<file path="config.mk">
export PLATFORM = ihp-sg13g2
export DESIGN_NAME = sprite_plotter_flat
export DESIGN_NICKNAME = d
export VERILOG_FILES = /design/src/rtl/sprite_plotter_if.sv /design/src/rtl/sprite_plotter.sv /design/src/flat_wrapper.sv
export SDC_FILE = /design/constraint.sdc
export NUM_CORES = 1
export LEC_CHECK = 0
export BUFFER_PORTS_ARGS = -buffer_cell sg13g2_buf_1
export CORE_MARGIN = 20
export CORE_UTILIZATION = 50
export DETAILED_ROUTE_END_ITERATION = 12
export GPL_ROUTABILITY_DRIVEN = 0
export GPL_TIMING_DRIVEN = 0
export PLACE_DENSITY = 0.82
export SYNTH_ARGS = -nofsm -noshare
export SYNTH_HDL_FRONTEND = slang
export SYNTH_SLANG_ARGS = --single-unit
</file>
<file path="constraint.sdc">
create_clock -name clk -period 1.92 [get_ports clk]
set_input_delay 0.192 -clock clk [delete_from_list [all_inputs] [get_ports clk]]
set_output_delay 0.192 -clock clk [all_outputs]
set_load 0.01 [all_outputs]
</file>
<file path="src/rtl/sprite_plotter_if.sv">
`default_nettype none
// ============================================================================
// Module   : sprite_plotter_if
// Brief    : Bundle of the start/done handshake, the sprite ROM port and the VGA plot port
// Revision : 1.0
// ============================================================================
interface sprite_plotter_if #(
    parameter int COLOUR_W = 3
);
    logic                start;
    logic [7:0]          x_base;
    logic [6:0]          y_base;
    logic [10:0]         rom_addr;
    logic [COLOUR_W-1:0] rom_data;
    logic [7:0]          vga_x;
    logic [6:0]          vga_y;
    logic [COLOUR_W-1:0] vga_colour;
    logic                vga_plot;
    logic                busy;
    logic                done;

    modport master (
        output start, x_base, y_base, rom_data,
        input  rom_addr, vga_x, vga_y, vga_colour, vga_plot, busy, done
    );

    modport slave (
        input  start, x_base, y_base, rom_data,
        output rom_addr, vga_x, vga_y, vga_colour, vga_plot, busy, done
    );
endinterface
`default_nettype wire

</file>
<file path="src/rtl/sprite_plotter.sv">
`default_nettype none
// ============================================================================
// Module   : sprite_plotter
// Brief    : Self-timed sprite blit: walks the sprite ROM, pairs each colour with
//            its screen coordinate and strobes the VGA plot port, clipping at the
//            screen edges. Optional macro: SPRITE_PLOTTER_TRANSPARENCY_EN.
// Revision : 1.0
// ============================================================================
module sprite_plotter #(
    parameter int SPRITE_W        = 40,
    parameter int SPRITE_H        = 40,
    parameter int SCREEN_W        = 160,
    parameter int SCREEN_H        = 120,
    parameter int ROM_LATENCY     = 1,
    parameter int COLOUR_W        = 3,
    parameter int TRANSPARENT_KEY = 0
) (
    input  logic             clk,
    input  logic             resetn,
    sprite_plotter_if.slave  bus
);
    localparam int c_COL_W = $clog2(SPRITE_W);
    localparam int c_ROW_W = $clog2(SPRITE_H);
    localparam int c_LAST  = SPRITE_W * SPRITE_H - 1;
    localparam int c_STG_W = 1 + 8 + 7;
    localparam logic [COLOUR_W-1:0] c_KEY = COLOUR_W'(TRANSPARENT_KEY);

    typedef enum logic [1:0] {
        S_IDLE  = 2'd0,
        S_FETCH = 2'd1,
        S_DRAIN = 2'd2,
        S_DONE  = 2'd3
    } state_t;

    state_t               r_state;
    logic [7:0]           r_xb;
    logic [6:0]           r_yb;
    logic [c_COL_W-1:0]   r_col;
    logic [c_ROW_W-1:0]   r_row;
    logic [10:0]          r_rom_addr;
    logic [2:0]           r_drain;
    logic                 r_busy;
    logic                 r_done;

    logic [ROM_LATENCY:1][c_STG_W-1:0] r_pipe;

    logic [7:0]           r_vga_x;
    logic [6:0]           r_vga_y;
    logic [COLOUR_W-1:0]  r_vga_colour;
    logic                 r_vga_plot;

    logic [8:0]           w_x;
    logic [7:0]           w_y;
    logic                 w_vis;
    logic [c_STG_W-1:0]   w_tail;
    logic                 w_opaque;

    // Coordinates are widened by one bit so sprites hanging off the edge clip instead of wrapping.
    assign w_x    = {1'b0, r_xb} + 9'(r_col);
    assign w_y    = {1'b0, r_yb} + 8'(r_row);
    assign w_vis  = (r_state == S_FETCH) && (w_x < 9'(SCREEN_W)) && (w_y < 8'(SCREEN_H));
    assign w_tail = r_pipe[ROM_LATENCY];

`ifdef SPRITE_PLOTTER_TRANSPARENCY_EN
    assign w_opaque = (bus.rom_data != c_KEY);
`else
    // Key is deliberately ignored in this build; the expression folds to constant 1.
    assign w_opaque = (bus.rom_data == c_KEY) || 1'b1;
`endif

    always_ff @(posedge clk or negedge resetn) begin
        if (!resetn) begin
            r_state    <= S_IDLE;
            r_xb       <= '0;
            r_yb       <= '0;
            r_col      <= '0;
            r_row      <= '0;
            r_rom_addr <= '0;
            r_drain    <= '0;
            r_busy     <= 1'b0;
            r_done     <= 1'b0;
        end else begin
            case (r_state)
                S_IDLE: begin
                    if (bus.start) begin
                        r_xb       <= bus.x_base;
                        r_yb       <= bus.y_base;
                        r_col      <= '0;
                        r_row      <= '0;
                        r_rom_addr <= '0;
                        r_busy     <= 1'b1;
                        r_state    <= S_FETCH;
                    end
                end
                S_FETCH: begin
                    if (r_rom_addr == 11'(c_LAST)) begin
                        r_drain <= '0;
                        r_state <= S_DRAIN;
                    end else begin
                        r_rom_addr <= r_rom_addr + 11'd1;
                        if (r_col == c_COL_W'(SPRITE_W - 1)) begin
                            r_col <= '0;
                            r_row <= r_row + 1'b1;
                        end else begin
                            r_col <= r_col + 1'b1;
                        end
                    end
                end
                S_DRAIN: begin
                    // Holds until the last pixel has left the output register.
                    if (r_drain == 3'(ROM_LATENCY)) begin
                        r_busy  <= 1'b0;
                        r_done  <= 1'b1;
                        r_state <= S_DONE;
                    end else begin
                        r_drain <= r_drain + 3'd1;
                    end
                end
                S_DONE: begin
                    r_done  <= 1'b0;
                    r_state <= S_IDLE;
                end
                default: r_state <= S_IDLE;
            endcase
        end
    end

    always_ff @(posedge clk or negedge resetn) begin
        if (!resetn) begin
            r_pipe <= '0;
        end else begin
            r_pipe[1] <= {w_vis, w_x[7:0], w_y[6:0]};
            for (int i = 2; i <= ROM_LATENCY; i++) begin
                r_pipe[i] <= r_pipe[i-1];
            end
        end
    end

    always_ff @(posedge clk or negedge resetn) begin
        if (!resetn) begin
            r_vga_x      <= '0;
            r_vga_y      <= '0;
            r_vga_colour <= '0;
            r_vga_plot   <= 1'b0;
        end else begin
            r_vga_plot <= w_tail[c_STG_W-1] && w_opaque;
            if (w_tail[c_STG_W-1]) begin
                r_vga_x      <= w_tail[14:7];
                r_vga_y      <= w_tail[6:0];
                r_vga_colour <= bus.rom_data;
            end
        end
    end

    assign bus.rom_addr   = r_rom_addr;
    assign bus.vga_x      = r_vga_x;
    assign bus.vga_y      = r_vga_y;
    assign bus.vga_colour = r_vga_colour;
    assign bus.vga_plot   = r_vga_plot;
    assign bus.busy       = r_busy;
    assign bus.done       = r_done;
endmodule
`default_nettype wire

</file>
<file path="src/flat_wrapper.sv">
// flat-port wrapper written by rule: the top's interface ports become plain ports
module sprite_plotter_flat 
#(
    parameter int SPRITE_W        = 40,
    parameter int SPRITE_H        = 40,
    parameter int SCREEN_W        = 160,
    parameter int SCREEN_H        = 120,
    parameter int ROM_LATENCY     = 1,
    parameter int COLOUR_W        = 3,
    parameter int TRANSPARENT_KEY = 0
)
  (clk, resetn, bus_start, bus_x_base, bus_y_base, bus_rom_data, bus_rom_addr, bus_vga_x, bus_vga_y, bus_vga_colour, bus_vga_plot, bus_busy, bus_done);
  sprite_plotter_if #(.COLOUR_W(COLOUR_W)) bus_i ();
  input  logic clk;
  input  logic resetn;
  input wire logic [$bits(bus_i.start)-1:0] bus_start;
  input wire logic [$bits(bus_i.x_base)-1:0] bus_x_base;
  input wire logic [$bits(bus_i.y_base)-1:0] bus_y_base;
  input wire logic [$bits(bus_i.rom_data)-1:0] bus_rom_data;
  output wire logic [$bits(bus_i.rom_addr)-1:0] bus_rom_addr;
  output wire logic [$bits(bus_i.vga_x)-1:0] bus_vga_x;
  output wire logic [$bits(bus_i.vga_y)-1:0] bus_vga_y;
  output wire logic [$bits(bus_i.vga_colour)-1:0] bus_vga_colour;
  output wire logic [$bits(bus_i.vga_plot)-1:0] bus_vga_plot;
  output wire logic [$bits(bus_i.busy)-1:0] bus_busy;
  output wire logic [$bits(bus_i.done)-1:0] bus_done;
  assign bus_i.start = bus_start;
  assign bus_i.x_base = bus_x_base;
  assign bus_i.y_base = bus_y_base;
  assign bus_i.rom_data = bus_rom_data;
  assign bus_rom_addr = bus_i.rom_addr;
  assign bus_vga_x = bus_i.vga_x;
  assign bus_vga_y = bus_i.vga_y;
  assign bus_vga_colour = bus_i.vga_colour;
  assign bus_vga_plot = bus_i.vga_plot;
  assign bus_busy = bus_i.busy;
  assign bus_done = bus_i.done;
  sprite_plotter #(.SPRITE_W(SPRITE_W), .SPRITE_H(SPRITE_H), .SCREEN_W(SCREEN_W), .SCREEN_H(SCREEN_H), .ROM_LATENCY(ROM_LATENCY), .COLOUR_W(COLOUR_W), .TRANSPARENT_KEY(TRANSPARENT_KEY)) u_core (.clk(clk), .resetn(resetn), .bus(bus_i));
endmodule
</file>
==> metrics.yaml <==
transition_time_at_the_pin_with_the_least_slew_margin_ps: 399
cp_top_family: "simple AND/OR/NAND/NOR gates"
placement.cell_area_mm2: 0.00726
groute.layer.metal3.usage_pct: 10.3
num_rows: 29
synth.area.top_cells: "dfrbpq_1 58%, mux2_1 9.2%, xnor2_1 5.2%"
max_cap_viol_count: 0
timing.critical_path.slowest_stage_cell: "nor3_1"
yosysSeqAreaShare_pct: 58.2
cts_tree: "done"
global_route.usage.total_pct: 6.20
routed_via_density: 6.04
yosysTopAreaCellShare_pct: 58.2
max_fanout_violation_count: 1
drive_gt1_share_pct: 7.14
drtAntennaViolNets: 0
run_status: "finished, violations left"
synth_area_per_cell_um2: 20.3
number_of_h_tree_levels: 4
post-route-period-util_pct: 81.4
power_report.internal_total_mw: 2.83
finalCoreUtilization_pct: 60.3
report.final.slew_viol_count: 0
dp_worst_setup_slack_ps: 399
num-fill-cells: 641
portBuffers: 52
dieWidth_um: 156
gr-max-usage-layer: "Metal2"
violations: "fanout limit"
hold_start: "bus_x_base[6]"
critical_path.n_buffers_inverters: 0
netSwitchingFraction_pct: 12.9
crit_top_cell: "o21ai_1"
critPathKind: "flop to flop"
synth-warning-count: 1
metal4_usage_pct: 0
p_sw_mw: 0.419
start_util_pct: 53.1
start_kind: "flop"
synthFlopType: "dfrbpq_1"
postSynthCellCount: 331
numCtsBuffers: 17
ys_ff_latch: 80
num-nets-final: 443
critPathMaxFanout: 7
layout.cell_area.non_filler_mm2: 0.00765
syn-num-nets: 352
die-height_um: 156
clkTransAtPathRegs_ps: 30
netlist.top_cell.by_area: "dfrbpq_1"
clockRootBuffer: "buf_4"
number_of_global_route_vias_before_repair: 2716
remaining_drc_errors: 0
worst_voltage_drop_across_the_vdd_grid_uv: 6230
cts_repair_resize_count: 0
fp.coreArea_mm2: 0.0127
worst_path_largest_cell_delay_ps: 300
fp.dieArea_mm2: 0.0244
power.leakage_nw: 359
num_tap_cells: 0
clkSinkCount: 80
grt_util_metal2_pct: 15.1
post_synth_instance_area_mm2: 0.00674
cts_setup_buffers: 0
r2r_start: "u_core.bus.rom_addr[0]$_DFFE_PN0P_"
timing.max_slew.rel_slack_pct: 84.1
rsz_0062_raised_after_global_routing: "no"
drt-pass1-iter-count: 4
endpoint_kind: "flop"
worstSkewPairLatency_ps: 320
drt-wirelength-per-cell_um: 24.9
clkPwrFrac_pct: 31.3
clock.fmax_ghz: 0.640
fin_worst_skew_ps: 2.01
antennaDiodeCount: 0
finalSetupViolations: 0
syn2layout_area_growth_pct: 13.6
synth.lib_cells_used.distinct: 31
powerDensity_mw_per_mm2: 425
via_count: 2536
combinationalPowerShare_pct: 1.2
cts_buffer_depth: 2
grt_max_degree: 17
worstPathCellList: "nand4_1 -> nor3_1 -> o21ai_1 -> nand2b_2 -> o21ai_1 -> a22oi_1 -> o21ai_1"
critPathArrivalTime_ps: 1770
antenna_found_initial: 0
detailedRoute.firstIterationViolations: 59
finalWorstPathRequiredPeriod_ps: 1560
final-hold-violation-count: 0
cts_hold_buffers: 0
min_path_type: "input pin to flop"
worst_slack_ps: 357
finalWirelength_um: 10500
detailedPlacementHpwl_um: 8290
cp_data_required_time_ps: 2120
grt_overflow: 0
power.share.sequential_pct: 67.5
crit_startpoint: "u_core.bus.rom_addr[0]$_DFFE_PN0P_"
grt_first_pass_wirelength_um: 17000
io_pins: 53
==> state kept, by name, summed over array words and instances, names as in the netlist <==
name / flops
u_core.r_row: 6
u_core.r_drain: 3
u_core.r_state: 2
u_core.r_col: 6
u_core.r_yb: 7
u_core.bus.vga_x: 8
u_core.bus.rom_addr: 11
u_core.bus.vga_y: 7
u_core.bus.vga_colour: 3
u_core.r_pipe: 16
u_core.bus.busy: 1
u_core.bus.vga_plot: 1
u_core.r_xb: 8
u_core.bus.done: 1
==> tightest hold or removal path, cell delays in order <==
cell     delay, ps
buf_1           60
nand2_1         40
o21ai_1         40
==> layer usage <==
layer   share of wire [%]  wire length (µm)
Metal5               0.18                19
Metal4                1.7               176
Metal3                 45              4660
Metal2                 54              5600
==> synthesized netlist by cell type, types with 2 or more instances <==
master    instances
nor3_1            8
o21ai_1          14
a21o_1            3
nand2b_2          3
or3_1             6
xor2_1           19
dfrbpq_1         80
nor3_2            2
a21oi_2           2
inv_1             6
or2_1             4
a221oi_1          2
and2_1            7
nand2b_1          4
nand4_1           3
a21oi_1          10
buf_1             6
a22oi_1           6
nand3_1          11
and3_1            2
mux2_1           34
nor2_1           38
buf_2             4
nand2_1          27
xnor2_1          24
==> stage by stage <==
| step | total power [mW] | cells | setup TNS (ps) | hold WS (ps) |
|---|---|---|---|---|
| 3_5_place_dp | 2.25 | 403 | 0 | 199 |
| 3_3_place_gp | 2.26 | 383 | -24540 | 194 |
| 5_1_grt | 3.34 | 420 | 0 | 16.0 |
| 2_1_floorplan | 2.22 | 331 | 0 | 191 |
| 6_report | 3.25 | 420 | 0 | 40.5 |
| 4_1_cts | 3.28 | 420 | 0 | 29.6 |
==> kinds of logic after synthesis <==
group / Yosys count / synth area share [%]
xor+xnor: 43 / 9.27
buf+inv: 17 / 2.02
compound gates: 37 / 5.63
mux: 34 / 9.16
flops: 80 / 58.2
simple gates: 120 / 15.7
==> power by group through the flow <==
stage                     Sequential, mW  Clock, mW  Combinational, mW
after floorplan                     2.22          0            0.00158
after global placement              2.22          0             0.0335
after detailed placement            2.21          0             0.0411
after CTS                           2.19       1.04             0.0413
after global routing                2.19       1.11             0.0447
final                               2.19       1.02             0.0399
==> area by class of cell <==
type / instances / area (µm²) / share of cell area [%]
timing repair buffer: 72 / 523 / 6.83
sequential: 80 / 3920 / 51.2
buffer: 11 / 103 / 1.35
clock buffer: 17 / 392 / 5.12
inverter: 6 / 32.7 / 0.427
multi-input combinational: 234 / 2680 / 35.0
==> worst paths after layout <==
path | slack (ps) | cells after the start | endpoint
setup / recovery | 360 | 7 | u_core.r_col[5]$_DFFE_PN0P_
hold / removal | 40 | 3 | u_core.r_xb[6]$_DFFE_PN0P_
setup reg to reg | 360 | 7 | u_core.r_col[5]$_DFFE_PN0P_
hold reg to reg | 210 | 0 | u_core.bus.vga_plot$_DFF_PN0_
max in group asynchronous | 1140 | 4 | u_core.bus.vga_y[2]$_DFFE_PN0P_
min in group asynchronous | 210 | 2 | u_core.r_yb[2]$_DFFE_PN0P_
==> placed cells by master, fill, tap and decap left out, types with 2 or more instances in the layout <==
cell / instances
a221oi_1: 2
nand2b_2: 3
nor3_2: 2
nand2_1: 27
nor3_1: 8
buf_1: 78
a22oi_1: 6
nand2b_1: 4
a21oi_2: 2
a21o_1: 3
or3_1: 6
buf_8: 17
a21oi_1: 10
nand3_1: 11
and3_1: 2
inv_1: 6
xor2_1: 19
and2_1: 7
dfrbpq_1: 80
nor2_1: 38
xnor2_1: 24
or2_1: 4
buf_2: 4
nand4_1: 3
o21ai_1: 14
mux2_1: 34
Note: power is estimated with default switching activity, not from simulation.
